[config.mk]
export PLATFORM = asap7
export DESIGN_NAME = alu_operand_sequencer
export DESIGN_NICKNAME = d
export VERILOG_FILES = /design/src/rtl/alu_seq_pkg.sv /design/src/rtl/alu_status_reg.sv /design/src/rtl/alu_operand_sequencer.sv
export SDC_FILE = /design/constraint.sdc
export NUM_CORES = 1
export LEC_CHECK = 0
export BUFFER_PORTS_ARGS = -buffer_cell BUFx2_ASAP7_75t_R
export CORE_UTILIZATION = 57
export CORNER = WC
export CTS_BUF_LIST = BUFx16f_ASAP7_75t_R
export DETAILED_ROUTE_END_ITERATION = 16
export GPL_TIMING_DRIVEN = 1
export PLACE_DENSITY = 0.87
export SYNTH_ARGS = -nofsm -noshare
export SYNTH_HDL_FRONTEND = slang
export SYNTH_SLANG_ARGS = --single-unit
export TNS_END_PERCENT = 1
[constraint.sdc]
# times in ps, capacitances in fF
create_clock -name clk -period 780 [get_ports clk]
set_clock_uncertainty 5 [all_clocks]
set_input_delay 0 -clock clk [delete_from_list [all_inputs] [get_ports clk]]
set_output_delay 0 -clock clk [all_outputs]
set_load 2 [all_outputs]
[src/rtl/alu_seq_pkg.sv]
// Shared types and constants for the ALU operand sequencer.
package alu_seq_pkg;

  // Sequencer states: fetch A, fetch B, latch B, execute, write back.
  typedef enum logic [2:0] {
    StIdle,
    StRdA,
    StRdB,
    StLdB,
    StExec,
    StWb
  } seq_state_e;

  // Bit positions inside the {Z, C, S, O} flag vector.
  localparam int unsigned FLAG_Z = 3;
  localparam int unsigned FLAG_C = 2;
  localparam int unsigned FLAG_S = 1;
  localparam int unsigned FLAG_O = 0;

  // ALU mode codes.
  localparam logic [3:0] ModeAdd  = 4'b0000;
  localparam logic [3:0] ModeSub  = 4'b0001;
  localparam logic [3:0] ModeNot  = 4'b0010;
  localparam logic [3:0] ModeShl  = 4'b0011;
  localparam logic [3:0] ModeAnd  = 4'b0100;
  localparam logic [3:0] ModeOr   = 4'b0101;
  localparam logic [3:0] ModeXor  = 4'b0110;
  localparam logic [3:0] ModeAddc = 4'b0111;
  localparam logic [3:0] ModeInc  = 4'b1000;
  localparam logic [3:0] ModeDec  = 4'b1001;
  localparam logic [3:0] ModeShr  = 4'b1010;
  localparam logic [3:0] ModeRor  = 4'b1011;
  localparam logic [3:0] ModeRol  = 4'b1100;
  localparam logic [3:0] ModeNand = 4'b1101;
  localparam logic [3:0] ModeNor  = 4'b1110;
  localparam logic [3:0] ModeNeg  = 4'b1111;

  // Modes whose C and O flags carry arithmetic meaning.
  function automatic logic is_carry_mode(input logic [3:0] mode);
    logic res;
    case (mode)
      ModeAdd, ModeSub, ModeAddc, ModeInc, ModeDec, ModeNeg: res = 1'b1;
      default:                                               res = 1'b0;
    endcase
    return res;
  endfunction

endpackage

[src/rtl/alu_status_reg.sv]
// Architectural status register {Z, C, S, O}.
// Optional feature macro: ALU_SEQ_FLAG_MASK_EN (keep C/O on non-carry modes).
module alu_status_reg
  import alu_seq_pkg::*;
(
  input  logic       clk,
  input  logic       rst_n,
  input  logic       load,
  input  logic [3:0] mode,
  input  logic [3:0] flags_in,
  output logic [3:0] sr_flags
);

  logic [3:0] flags_d, flags_q;

`ifndef ALU_SEQ_FLAG_MASK_EN
  logic unused_mode;
  assign unused_mode = ^mode;
`endif

  // Next flag value: hold unless loading; optionally mask C/O on logic modes.
  always_comb begin
    flags_d = flags_q;
    if (load) begin
`ifdef ALU_SEQ_FLAG_MASK_EN
      flags_d[FLAG_Z] = flags_in[FLAG_Z];
      flags_d[FLAG_S] = flags_in[FLAG_S];
      if (is_carry_mode(mode)) begin
        flags_d[FLAG_C] = flags_in[FLAG_C];
        flags_d[FLAG_O] = flags_in[FLAG_O];
      end
`else
      flags_d = flags_in;
`endif
    end
  end

  // Flag register, cleared by reset.
  always_ff @(posedge clk or negedge rst_n) begin
    if (!rst_n) flags_q <= 4'b0000;
    else        flags_q <= flags_d;
  end

  assign sr_flags = flags_q;

endmodule

[src/rtl/alu_operand_sequencer.sv]
// Multi-cycle operand fetch / execute / write-back sequencer in front of the ALU.
// Optional feature macro: ALU_SEQ_FLAG_MASK_EN (handled in alu_status_reg).
module alu_operand_sequencer
  import alu_seq_pkg::*;
#(
  parameter int unsigned AW = 8,
  parameter int unsigned DW = 8
) (
  input  logic          clk,
  input  logic          rst_n,
  input  logic          start,
  input  logic [3:0]    mode,
  input  logic [AW-1:0] addr_a,
  input  logic [AW-1:0] addr_b,
  input  logic [AW-1:0] addr_d,
  input  logic          wb_en,
  output logic          busy,
  output logic          done,
  output logic [AW-1:0] dmem_addr,
  output logic          dmem_re,
  output logic          dmem_we,
  output logic [DW-1:0] dmem_di,
  input  logic [DW-1:0] dmem_do,
  output logic          alu_e,
  output logic [3:0]    alu_mode,
  output logic [DW-1:0] alu_op1,
  output logic [DW-1:0] alu_op2,
  input  logic [DW-1:0] alu_out,
  input  logic [3:0]    alu_flags,
  output logic [3:0]    sr_flags
);

  seq_state_e    state_d, state_q;
  logic [3:0]    mode_d, mode_q;
  logic [AW-1:0] addr_a_d, addr_a_q, addr_b_d, addr_b_q, addr_d_d, addr_d_q;
  logic          wb_en_d, wb_en_q;
  logic [DW-1:0] op1_d, op1_q, op2_d, op2_q, result_d, result_q;

  // Next-state and datapath register updates.
  always_comb begin
    state_d  = state_q;
    mode_d   = mode_q;
    addr_a_d = addr_a_q;
    addr_b_d = addr_b_q;
    addr_d_d = addr_d_q;
    wb_en_d  = wb_en_q;
    op1_d    = op1_q;
    op2_d    = op2_q;
    result_d = result_q;
    unique case (state_q)
      StIdle: begin
        if (start) begin
          mode_d   = mode;
          addr_a_d = addr_a;
          addr_b_d = addr_b;
          addr_d_d = addr_d;
          wb_en_d  = wb_en;
          state_d  = StRdA;
        end
      end
      StRdA: state_d = StRdB;
      // Data for addr_a arrives the cycle after its read strobe.
      StRdB: begin
        op1_d   = dmem_do;
        state_d = StLdB;
      end
      StLdB: begin
        op2_d   = dmem_do;
        state_d = StExec;
      end
      StExec: begin
        result_d = alu_out;
        state_d  = StWb;
      end
      StWb:    state_d = StIdle;
      default: state_d = StIdle;
    endcase
  end

  // State and datapath registers.
  always_ff @(posedge clk or negedge rst_n) begin
    if (!rst_n) begin
      state_q  <= StIdle;
      mode_q   <= '0;
      addr_a_q <= '0;
      addr_b_q <= '0;
      addr_d_q <= '0;
      wb_en_q  <= 1'b0;
      op1_q    <= '0;
      op2_q    <= '0;
      result_q <= '0;
    end else begin
      state_q  <= state_d;
      mode_q   <= mode_d;
      addr_a_q <= addr_a_d;
      addr_b_q <= addr_b_d;
      addr_d_q <= addr_d_d;
      wb_en_q  <= wb_en_d;
      op1_q    <= op1_d;
      op2_q    <= op2_d;
      result_q <= result_d;
    end
  end

  // Memory strobes and ALU enable decoded from the current state.
  always_comb begin
    busy      = (state_q != StIdle);
    done      = (state_q == StWb);
    dmem_addr = '0;
    dmem_re   = 1'b0;
    dmem_we   = 1'b0;
    dmem_di   = '0;
    alu_e     = 1'b0;
    unique case (state_q)
      StRdA: begin
        dmem_addr = addr_a_q;
        dmem_re   = 1'b1;
      end
      StRdB: begin
        dmem_addr = addr_b_q;
        dmem_re   = 1'b1;
      end
      StExec: alu_e = 1'b1;
      StWb: begin
        if (wb_en_q) begin
          dmem_addr = addr_d_q;
          dmem_we   = 1'b1;
          dmem_di   = result_q;
        end
      end
      default: ;
    endcase
  end

  assign alu_mode = mode_q;
  assign alu_op1  = op1_q;
  assign alu_op2  = op2_q;

  alu_status_reg u_status_reg (
    .clk      (clk),
    .rst_n    (rst_n),
    .load     (state_q == StExec),
    .mode     (mode_q),
    .flags_in (alu_flags),
    .sr_flags (sr_flags)
  );

endmodule

==> results of run 1 <==
worst register-to-register path: cells and delay by family (launching register included):
| family | cells | stage delay (ps) |
|---|---|---|
| DFF | 1 | 197 |
| AOI/OAI and AO/OA | 1 | 48 |
| buffers and inverters | 1 | 125 |
| and+or+nand+nor | 2 | 163 |
cell families (layout without fill, tap and decap cells):
group | Yosys count | in the layout | synth area share [%]
other | 1 | 60 | 0.1032
buffers and inverters | 83 | 248 | 12.45
AOI/OAI and AO/OA | 66 | 66 | 16.61
DFF | 60 | 60 | 53.65
and+or+nand+nor | 78 | 78 | 17.19
flip-flops by register name, summed over array words and instances (netlist names):
name / cells
addr_a_q: 8
u_status_reg.sr_flags: 4
alu_op2: 8
addr_b_q: 8
wb_en_q: 1
state_q: 3
addr_d_q: 8
alu_op1: 8
alu_mode: 4
result_q: 8
synthesized netlist by cell type:
library cell	n
AND4x2_ASAP7_75t_R	2
BUFx12f_ASAP7_75t_R	3
OA21x2_ASAP7_75t_R	16
OA211x2_ASAP7_75t_R	1
DFFASRHQNx1_ASAP7_75t_R	60
TIEHIx1_ASAP7_75t_R	1
OR2x2_ASAP7_75t_R	3
INVx2_ASAP7_75t_R	2
AO222x2_ASAP7_75t_R	8
AND4x1_ASAP7_75t_R	12
NOR2x2_ASAP7_75t_R	1
NAND2x2_ASAP7_75t_R	1
AO21x1_ASAP7_75t_R	20
AO21x2_ASAP7_75t_R	21
OR4x1_ASAP7_75t_R	8
BUFx2_ASAP7_75t_R	12
INVx1_ASAP7_75t_R	60
BUFx6f_ASAP7_75t_R	6
OR3x1_ASAP7_75t_R	10
NOR2x1_ASAP7_75t_R	29
AND2x2_ASAP7_75t_R	8
AND3x1_ASAP7_75t_R	4
cell type report:
| type | instances | area (um^2) | area share (%) |
|---|---|---|---|
| tie | 60 | 2.624 | 4.376 |
| sequential | 60 | 22.74 | 37.93 |
| clock inverter | 6 | 0.3353 | 0.5592 |
| clock buffer | 9 | 2.887 | 4.814 |
| inverter | 62 | 2.741 | 4.571 |
| multi-input combinational | 144 | 14.33 | 23.90 |
| timing repair buffer | 171 | 12.50 | 20.84 |
| tap | 62 | 1.808 | 3.015 |
per-stage QoR:
step                hold WS (ps)  setup slack (ps)  area (um^2)
global placement           14.85             254.2        51.50
finish                     3.792             229.7        59.97
floorplan                 -33.25             439.1        44.98
detailed placement         15.70             249.6        51.50
CTS                        3.399             247.1        59.97
global route               2.126             208.0        59.97
metal layers:
layer / wire (um) / global-route usage (%) / up-vias
M5: 42 / 3.700 / 0
M3: 438 / 19.92 / 282
M2: 302 / 22.39 / 1805
M7: 0 / 0 / -
M1: - / - / 1311
M4: 132 / 4.862 / 46
M6: 0 / 0 / 0
worst max path at each step:
stage | start | endpoint | slack (ps)
6_report | state_q[0] | addr_a_q[4] | 230
5_1_grt | state_q[0] | addr_a_q[4] | 208
4_1_cts | state_q[0] | addr_a_q[4] | 247
3_5_place_dp | state_q[0] | addr_a_q[4] | 250
3_3_place_gp | state_q[0] | addr_a_q[4] | 254
2_1_floorplan | state_q[0] | addr_a_q[4] | 439
power breakdown:
| group | total, mW | internal (mW) | switching [mW] |
|---|---|---|---|
| clock network | 0.0949 | 0.0631 | 0.0317 |
| logic | 0.174 | 0.0890 | 0.0849 |
| registers | 0.146 | 0.123 | 0.0221 |
==> run summary, run 1 <==
* **H-tree depth** 3
* **cell breakdown of the critical path** AND4x2 -> BUFx3 -> NOR2x1 -> AO21x2
* **kind of cell with the highest combined delay on the critical path** flip-flops
* **routability congestion estimate from global placement** 0.5728
* **Final Power** 0.4149 mW
* **Net count, final** 560
* **period utilization** 70.55%
* **unrepaired setup endpoints after global routing** false
* **standard-cell rows** 31
* **post-route core utilization** 83.44%
* **total die area** 112.9 um^2
* **class of the tightest hold or removal check** input pin to flip-flop
* **Worst Hold Path Cells** 3
* **synthesis-to-layout area growth** 41.44%
* **actual transition at the worst max-transition pin** 269.3 ps
* **count of buffers inserted at the top-level ports** 96
* **Detail Route Antenna Nets** 0
* **area of the placeable core** 71.86 um^2
* **all-layer global routing usage** 10.31%
* **hold-fix buffer count after cts** 72
* **critical path depth in cells** 4
* **final count of negative-setup-slack endpoints** 0
* **CTS Buf Count** 9
* **count of unresolved DRC violations after routing** 0
* **share of the synthesized area in the top cell type** 53.65%
* **tightest slew margin relative to the limit** 15.86%
* **cell with the largest stage delay on the worst path** DFFASRHQNx1_ASAP7_75t_R
* **worst reg2reg endpoint** addr_a_q[4]
* **r2r worst-path depth** 4
* **proportion of layout cells with a drive suffix above 1** 48.24%
* **worst hold path endpoint** alu_op1[4]
* **die width** 10.62 um
* **sequential-to-total area share from yosys stat** 53.65%
* **synthesized instance count** 288
* **syn_area_per_cell** 0.1472 um^2
* **FMAX** 1817 MHz
* **pin count of the biggest net entering global routing** 59
* **startpoint of the most critical register-to-register path** state_q[0]
* **number of resized instances in the post-cts repair step** 0
* **dominant cells by area after synthesis** DFFASRHQNx1_ASAP7_75t_R, INVx1_ASAP7_75t_R, NOR2x1_ASAP7_75t_R
* **most frequent cells in the layout** BUFx2_ASAP7_75t_R, INVx1_ASAP7_75t_R, DFFASRHQNx1_ASAP7_75t_R, TIEHIx1_ASAP7_75t_R, NOR2x1_ASAP7_75t_R
* **status** finished clean
* **library cell occupying the most area in the post-synthesis netlist** DFFASRHQNx1_ASAP7_75t_R
* **clock sink count** 60
* **capturing element type of the critical path** flip-flop
* **non-filler cells in the finished layout** 574
* **sum of negative setup slack** 0 ps
* **Min Clock Period, post-route** 550.3 ps
* **First DRT Iteration DRCs** 49
* **Starting Density** 59.00%
* **count of TritonRoute iterations in the first routing pass** 3
* **setup slack of the most critical reg-to-reg path** 230 ps
* **per-cell via count in the routed design** 6.000
* **data required time of the worst path** 827 ps
* **vertical die dimension** 10.62 um
* **largest buffer count on any clock path** 2
* **number of storage elements in the synthesis netlist** 60
* **area of the mapped netlist** 42.40 um^2
* **count of warnings emitted by yosys** 1
* **setup fix buffers added after clock tree synthesis** 0
* **leakage power summed over all cells** 599.4 nW
* **final count of pins violating max slew** 0
* **Post-Route WL** 916 um
* **total grt overflow** 0
* **start point of the worst min-delay path** dmem_do[4]
* **crit path DAT** 597 ps
* **total buffers and inverters traversed by the critical path** 1
* **fill cell instance count of the final layout** 328
* **TritonCTS clock tree** done
* **clock tree root driver cell** BUFx16f_ASAP7_75t_R
* **Via Count** 3,444
* **Detail Placement HPWL** 604.6 um
* **VDD IR-drop max** 2557 uV
* **Cell variety after synth** 22
* **category of the critical setup timing path** flip-flop to flip-flop
* **count of endpoints failing hold in the final timing report** 0
* **maximum cell stage delay along the critical path** 197 ps
* **Power per Cell Area** 6919 nW/um^2
* **critical path peak fanout** 58
* **number of max-cap violations** 0
* **number of global-route vias before repair** 3,248
* **insertion delay of the later-clocked pin in the worst-skew pair** 63 ps
* **detailed-route wire length per cell** 1.596 um
* **DP Cell Count** 487
* **most common cell after layout, fill and taps aside** BUFx2_ASAP7_75t_R
* **first-pass GRT wire length** 1.479 mm
* **I/O pin cnt** 97
* **antenna diode count** 0
* **startpoint type of the worst setup path** flip-flop
* **post-CTS clock slew at the launch and capture registers of the worst setup and hold paths** 14 ps
No activity file was read; power rests on OpenSTA's default activity.
==> run 2, diff against run 1 <==
Settings changed: CORE_UTILIZATION 57 to 53, PLACE_DENSITY 0.87 to 0.82.
Clock period 780 ps to 540 ps, I/O delays scaled along.
==> run 2 against run 1 <==
Net effect:
- combinational power rose by 46%
- global-route usage fell by 0.34 points
- critical path depth did not move
- hold slack improved by 0.26 ps
- largest power group unchanged
- routed wire length rose by 1.5%
- worst setup slack got worse by 170 ps
- clock power rose by 43%
==> run summary, run 2 (same netlist as run 1, synthesis figures left out) <==
* **status** finished clean, unchanged
* **Starting Density** 55.08%, was 59.00%
* **detailed-route wire length per cell** 1.601 um, was 1.596 um
* **number of max-cap violations** 0, unchanged
* **VDD IR-drop max** 3536 uV, was 2557 uV
* **first-pass GRT wire length** 1.546 mm, was 1.479 mm
* **synthesis-to-layout area growth** 42.50%, was 41.44%
* **net switching power** 0.2014 mW, was 0.1388 mW
* **combinational share of power** 42.4%, was 42.0%
* **Min Clock Period, post-route** 476.5 ps
* **category of the critical setup timing path** flip-flop to output pin, was flip-flop to flip-flop
* **Post-Route WL** 930 um, was 916 um
* **tightest slew margin relative to the limit** 48.10%, was 15.86%
* **post-CTS clock slew at the launch and capture registers of the worst setup and hold paths** 14 ps, about the same
* **most common cell after layout, fill and taps aside** BUFx2_ASAP7_75t_R, unchanged
* **data required time of the worst path** 535 ps, was 827 ps
* **net switching share of the total power** 33.53%, was 33.46%
* **class of the tightest hold or removal check** input pin to flip-flop, unchanged
* **Net count, final** 565, was 560
* **period utilization** 88.24%
* **all-layer global routing usage** 9.968%, was 10.31%
* **proportion of layout cells with a drive suffix above 1** 48.94%, was 48.24%
* **amount of wire on M3 after detailed routing** 464 um, was 438 um
* **final count of pins violating max slew** 0, unchanged
* **area of the placeable core** 76.98 um^2, was 71.86 um^2
* **count of endpoints failing hold in the final timing report** 0, unchanged
* **standard-cell rows** 32, was 31
* **antenna diode count** 0, unchanged
* **Clk pwr share** 22.7%, was 22.9%
* **sum of negative setup slack** 0 ps, unchanged
* **pin count of the biggest net entering global routing** 59, unchanged
* **unrepaired setup endpoints after global routing** false, unchanged
* **leakage power summed over all cells** 606.1 nW, was 599.4 nW
* **First DRT Iteration DRCs** 76, was 49
* **count of buffers inserted at the top-level ports** 96, unchanged
* **count of unresolved DRC violations after routing** 0, unchanged
* **CTS Buf Count** 9, unchanged
* **number of global-route vias before repair** 3,350, was 3,248
* **clock sink count** 60, unchanged
* **Via Count** 3,491, was 3,444
* **Detail Route Antenna Nets** 0, unchanged
* **insertion delay of the later-clocked pin in the worst-skew pair** 63 ps, about the same
* **largest buffer count on any clock path** 2, unchanged
* **crit path DAT** 471 ps, was 597 ps
* **die width** 10.94 um, was 10.62 um
* **actual transition at the worst max-transition pin** 166.1 ps, was 269.3 ps
* **critical path peak fanout** 18, was 58
* **count of TritonRoute iterations in the first routing pass** 4, was 3
* **clock tree root driver cell** BUFx16f_ASAP7_75t_R, unchanged
* **most frequent cells in the layout** BUFx2_ASAP7_75t_R, INVx1_ASAP7_75t_R, DFFASRHQNx1_ASAP7_75t_R, TIEHIx1_ASAP7_75t_R, NOR2x1_ASAP7_75t_R, unchanged
* **power share of the sequential group** 35.0%, was 35.1%
* **vertical die dimension** 10.94 um, was 10.62 um
* **capturing element type of the critical path** output pin, was flip-flop
* **M2 layer wirelength in the final routing** 312 um, was 302 um
* **per-cell via count in the routed design** 6.009, was 6.000
* **final count of negative-setup-slack endpoints** 0, unchanged
* **FMAX** 2099 MHz
* **total die area** 119.8 um^2, was 112.9 um^2
* **Detail Placement HPWL** 608.6 um, was 604.6 um
* **slack of the critical path** 63.52 ps, was 229.7 ps
* **internal power summed over all cells** 0.3986 mW, was 0.2755 mW
* **TritonCTS clock tree** done, unchanged
* **total grt overflow** 0, unchanged
* **I/O pin cnt** 97, unchanged
* **worst hold slack** 4.047 ps, was 3.792 ps
* **H-tree depth** 3, unchanged
* **Final Power** 0.6006 mW, was 0.4149 mW
* **routability congestion estimate from global placement** 0.5480, was 0.5728
* **setup slack at placement** 113.9 ps, was 249.6 ps
* **startpoint type of the worst setup path** flip-flop, unchanged
* **setup fix buffers added after clock tree synthesis** 0, unchanged
* **Power per Cell Area** 9941 nW/um^2, was 6919 nW/um^2
* **routed length on M4** 111 um, was 132 um
[run 2: changes by cell type in the layout (fill, tap and decap cells not counted)]
cell               delta
BUFx2_ASAP7_75t_R     +5
BUFx5_ASAP7_75t_R     +1
BUFx3_ASAP7_75t_R     -1
INVx3_ASAP7_75t_R     -1
INVx2_ASAP7_75t_R     +2
INVx1_ASAP7_75t_R     -1
[run 2: power by group through the flow]
stage | Sequential (mW) | Combinational (mW) | Clock (mW)
floorplan | 0.203 | 0.211 | 0
global route | 0.213 | 0.268 | 0.141
CTS | 0.210 | 0.254 | 0.136
finish | 0.210 | 0.254 | 0.136
global placement | 0.210 | 0.242 | 0
detailed placement | 0.211 | 0.246 | 0
[run 2: final timing paths]
kind / start / to / slack [ps] / depth (start not counted)
worst max-delay path: state_q[0] / dmem_addr[7] / 64 / 4
worst min-delay path: dmem_do[2] / alu_op1[2] / 4 / 3
worst max register to register: state_q[0] / addr_b_q[0] / 104 / 4
worst min register to register: result_q[5] / result_q[5] / 98 / 2
max in group asynchronous: rst_n / addr_d_q[3] / 368 / 5
min in group asynchronous: rst_n / addr_d_q[0] / 15 / 4
[run 2: worst max-delay path: stages (launching register included)]
cell and delay (ps):
DFFASRHQNx1_ASAP7_75t_R 151, NAND2x2_ASAP7_75t_R 70, NOR2x2_ASAP7_75t_R 68, AO222x2_ASAP7_75t_R 81
BUFx2_ASAP7_75t_R 36
[run 2: timing repair]
action                                 in CTS  in global routing
endpoints found under the hold margin      87                  0
hold buffers                               74                  0
resized for setup                           0                  0
[run 2: metrics by stage]
stage	cell area (um^2)	instances	util [%]
floorplan	44.98	347	-
global placement	51.80	492	67.29
detailed placement	51.80	492	67.29
CTS	60.42	581	78.48
global route	60.42	581	78.48
finish	60.42	581	78.48
[run 2: final cells by class]
class,instances,area (um^2)
flip-flops and latches,60,22.74
clock buffers,9,2.887
inverters,62,2.741
tie cells,60,2.624
clock inverters,6,0.3353
fillers,387,16.56
multi-input cells,144,14.33
well taps,64,1.866
repair buffers,176,12.89
[run 2: metal layers]
metal	part of all wire, %	global-route usage (%)	up-vias
M1	-	-	1321
M2	34	21.10	1848
M3	50	20.67	267
M4	12	3.556	55
M5	4.6	3.520	0
M6	0	0	0
M7	0	0	-
==> run 3, diff against run 2 <==
Settings changed: MAX_ROUTING_LAYER set to M5.
==> run 3 against run 2 <==
Net effect:
- register-to-register slack lost 8 ps
- clock power is essentially flat
- routed wire length grew 1.6%
- sequential share of layout area is essentially flat
- power is essentially flat
- count of clock-buffer cells in the layout is the same
- sequential cell count is the same
- highest routed layer unchanged
- sequential power is essentially flat
- global-route usage grew 3.2 points
- final cell count is the same
==> run summary, run 3 (same netlist as run 1, synthesis figures left out) <==
* **antenna diode count** 0, unchanged
* **unrepaired setup endpoints after global routing** false, unchanged
* **largest buffer count on any clock path** 2, unchanged
* **combinational share of power** 42.5%, was 42.4%
* **clock tree root driver cell** BUFx16f_ASAP7_75t_R, unchanged
* **data required time of the worst path** 535 ps, about the same
* **hold-fix buffer count after cts** 75, was 74
* **Power per Cell Area** 9936 nW/um^2, was 9941 nW/um^2
* **synthesis-to-layout area growth** 42.54%, was 42.50%
* **worst hold path endpoint** alu_op1[2], unchanged
* **actual transition at the worst max-transition pin** 259.2 ps, was 166.1 ps
* **post-route core utilization** 78.50%, was 78.48%
* **startpoint of the most critical register-to-register path** state_q[0], unchanged
* **First DRT Iteration DRCs** 101, was 76
* **FMAX** 2082 MHz, was 2099 MHz
* **final count of negative-setup-slack endpoints** 0, unchanged
* **proportion of layout cells with a drive suffix above 1** 48.94%, unchanged
* **area of the placeable core** 76.98 um^2, unchanged
* **Min Clock Period, post-route** 480.3 ps, was 476.5 ps
* **setup fix buffers added after clock tree synthesis** 0, unchanged
* **setup slack of the most critical reg-to-reg path** 96 ps, was 104 ps
* **H-tree depth** 3, unchanged
* **post-CTS clock slew at the launch and capture registers of the worst setup and hold paths** 14 ps, about the same
* **Detail Placement HPWL** 608.7 um, was 608.6 um
* **multi-input logic area** 14.33 um^2, unchanged
* **sum of negative setup slack** 0 ps, unchanged
* **vertical die dimension** 10.94 um, unchanged
* **Seq. cell area** 22.74 um^2, unchanged
* **count of buffers inserted at the top-level ports** 96, unchanged
* **CTS Buf Count** 9, unchanged
* **startpoint type of the worst setup path** flip-flop, unchanged
* **crit path launch** state_q[0], unchanged
* **DP Cell Count** 492, unchanged
* **number of max-cap violations** 0, unchanged
* **global routing usage on M4** 2.625%, was 3.556%
* **Detail Route Antenna Nets** 0, unchanged
* **total grt overflow** 0, unchanged
* **Clk pwr share** 22.5%, was 22.7%
* **clock sink count** 60, unchanged
* **GR peak layer** M2, unchanged
* **status** finished clean, unchanged
* **Net count, final** 566, was 565
* **critical path peak fanout** 18, unchanged
* **crit path DAT** 475 ps, was 471 ps
* **leakage power summed over all cells** 606.3 nW, was 606.1 nW
* **number of resized instances in the post-cts repair step** 0, unchanged
* **per-cell via count in the routed design** 5.847, was 6.009
* **total die area** 119.8 um^2, unchanged
* **insertion delay of the later-clocked pin in the worst-skew pair** 63 ps, about the same
* **first-pass GRT wire length** 1.569 mm, was 1.546 mm
* **start point of the worst min-delay path** dmem_do[2], unchanged
* **standard-cell rows** 32, unchanged
* **Starting Density** 55.08%, unchanged
* **net switching share of the total power** 33.54%, was 33.53%
* **most common cell after layout, fill and taps aside** BUFx2_ASAP7_75t_R, unchanged
* **Worst Hold Path Cells** 3, unchanged
* **most frequent cells in the layout** BUFx2_ASAP7_75t_R, INVx1_ASAP7_75t_R, DFFASRHQNx1_ASAP7_75t_R, TIEHIx1_ASAP7_75t_R, NOR2x1_ASAP7_75t_R, unchanged
* **die width** 10.94 um, unchanged
* **M3 Resource Use GR** 20.72%, was 20.67%
* **r2r worst-path depth** 4, unchanged
* **TritonCTS clock tree** done, unchanged
* **number of global-route vias before repair** 3,385, was 3,350
* **net switching power** 0.2014 mW, about the same
* **detailed-route wire length per cell** 1.627 um, was 1.601 um
* **pin count of the biggest net entering global routing** 59, unchanged
* **category of the critical setup timing path** flip-flop to output pin, unchanged
* **count of unresolved DRC violations after routing** 0, unchanged
* **worst reg2reg endpoint** addr_a_q[4], was addr_b_q[0]
* **all-layer global routing usage** 13.16%, was 9.968%
* **M2 layer usage reported by global route** 22.11%, was 21.10%
* **Post-Route WL** 945 um, was 930 um
* **capturing element type of the critical path** output pin, unchanged
* **routability congestion estimate from global placement** 0.5776, was 0.5480
* **internal power summed over all cells** 0.3985 mW, was 0.3986 mW
* **final count of pins violating max slew** 0, unchanged
* **Via Count** 3,397, was 3,491
* **power share of the sequential group** 35.0%, about the same
* **count of endpoints failing hold in the final timing report** 0, unchanged
* **tightest slew margin relative to the limit** 19.01%, was 48.10%
* **VDD IR-drop max** 3196 uV, was 3536 uV
* **non-filler cells in the finished layout** 581, unchanged
* **I/O pin cnt** 97, unchanged
* **count of TritonRoute iterations in the first routing pass** 4, unchanged
* **period utilization** 88.95%, was 88.24%
* **fill cell instance count of the final layout** 377, was 387
* **class of the tightest hold or removal check** input pin to flip-flop, unchanged
* **Final Power** 0.6005 mW, was 0.6006 mW
run 3: how the worst max path moves through the flow:
stage | cells after the start | endpoint | slack (ps)
6_report | 4 | dmem_addr[7] | 60
5_1_grt | 4 | dmem_addr[7] | 44
4_1_cts | 4 | dmem_addr[7] | 62
3_5_place_dp | 4 | addr_d_q[5] | 112
3_3_place_gp | 3 | addr_b_q[0] | 118
2_1_floorplan | 4 | addr_a_q[4] | 199
run 3: critical path: stages, from the launching register on:
cell and delay, ps:
DFFASRHQNx1_ASAP7_75t_R 153, NAND2x2_ASAP7_75t_R 71, NOR2x2_ASAP7_75t_R 68, AO222x2_ASAP7_75t_R 81
BUFx2_ASAP7_75t_R 36
run 3: power groups by stage:
stage                     logic [mW]  registers, mW  clock network (mW)
after floorplan                0.211          0.203                   0
after global placement         0.242          0.210                   0
after detailed placement       0.246          0.211                   0
after CTS                      0.254          0.210               0.135
after global routing           0.268          0.213               0.139
final                          0.255          0.210               0.135
run 3: area by class of cell:
class	instances	share of cell area (%)
timing repair buffer	177	21.45
sequential	60	37.64
tap	64	3.088
multi-input combinational	144	23.72
clock inverter	5	0.4584
inverter	62	4.536
clock buffer	9	4.777
tie	60	4.343
run 3: per-layer routing:
layer / up-vias / wire length (um)
M1: 1322 / -
M2: 1763 / 335
M3: 255 / 465
M4: 57 / 97
M5: 0 / 47
M6: 0 / 0
M7: - / 0
run 3: per-stage QoR:
step	setup slack [ps]	hold WS [ps]	instance area [um^2]
after floorplan	199.1	-33.25	44.98
after global placement	118.0	31.15	51.80
after detailed placement	112.5	32.35	51.80
after CTS	62.39	3.252	60.43
after global routing	43.66	2.883	60.43
final	59.70	2.765	60.43
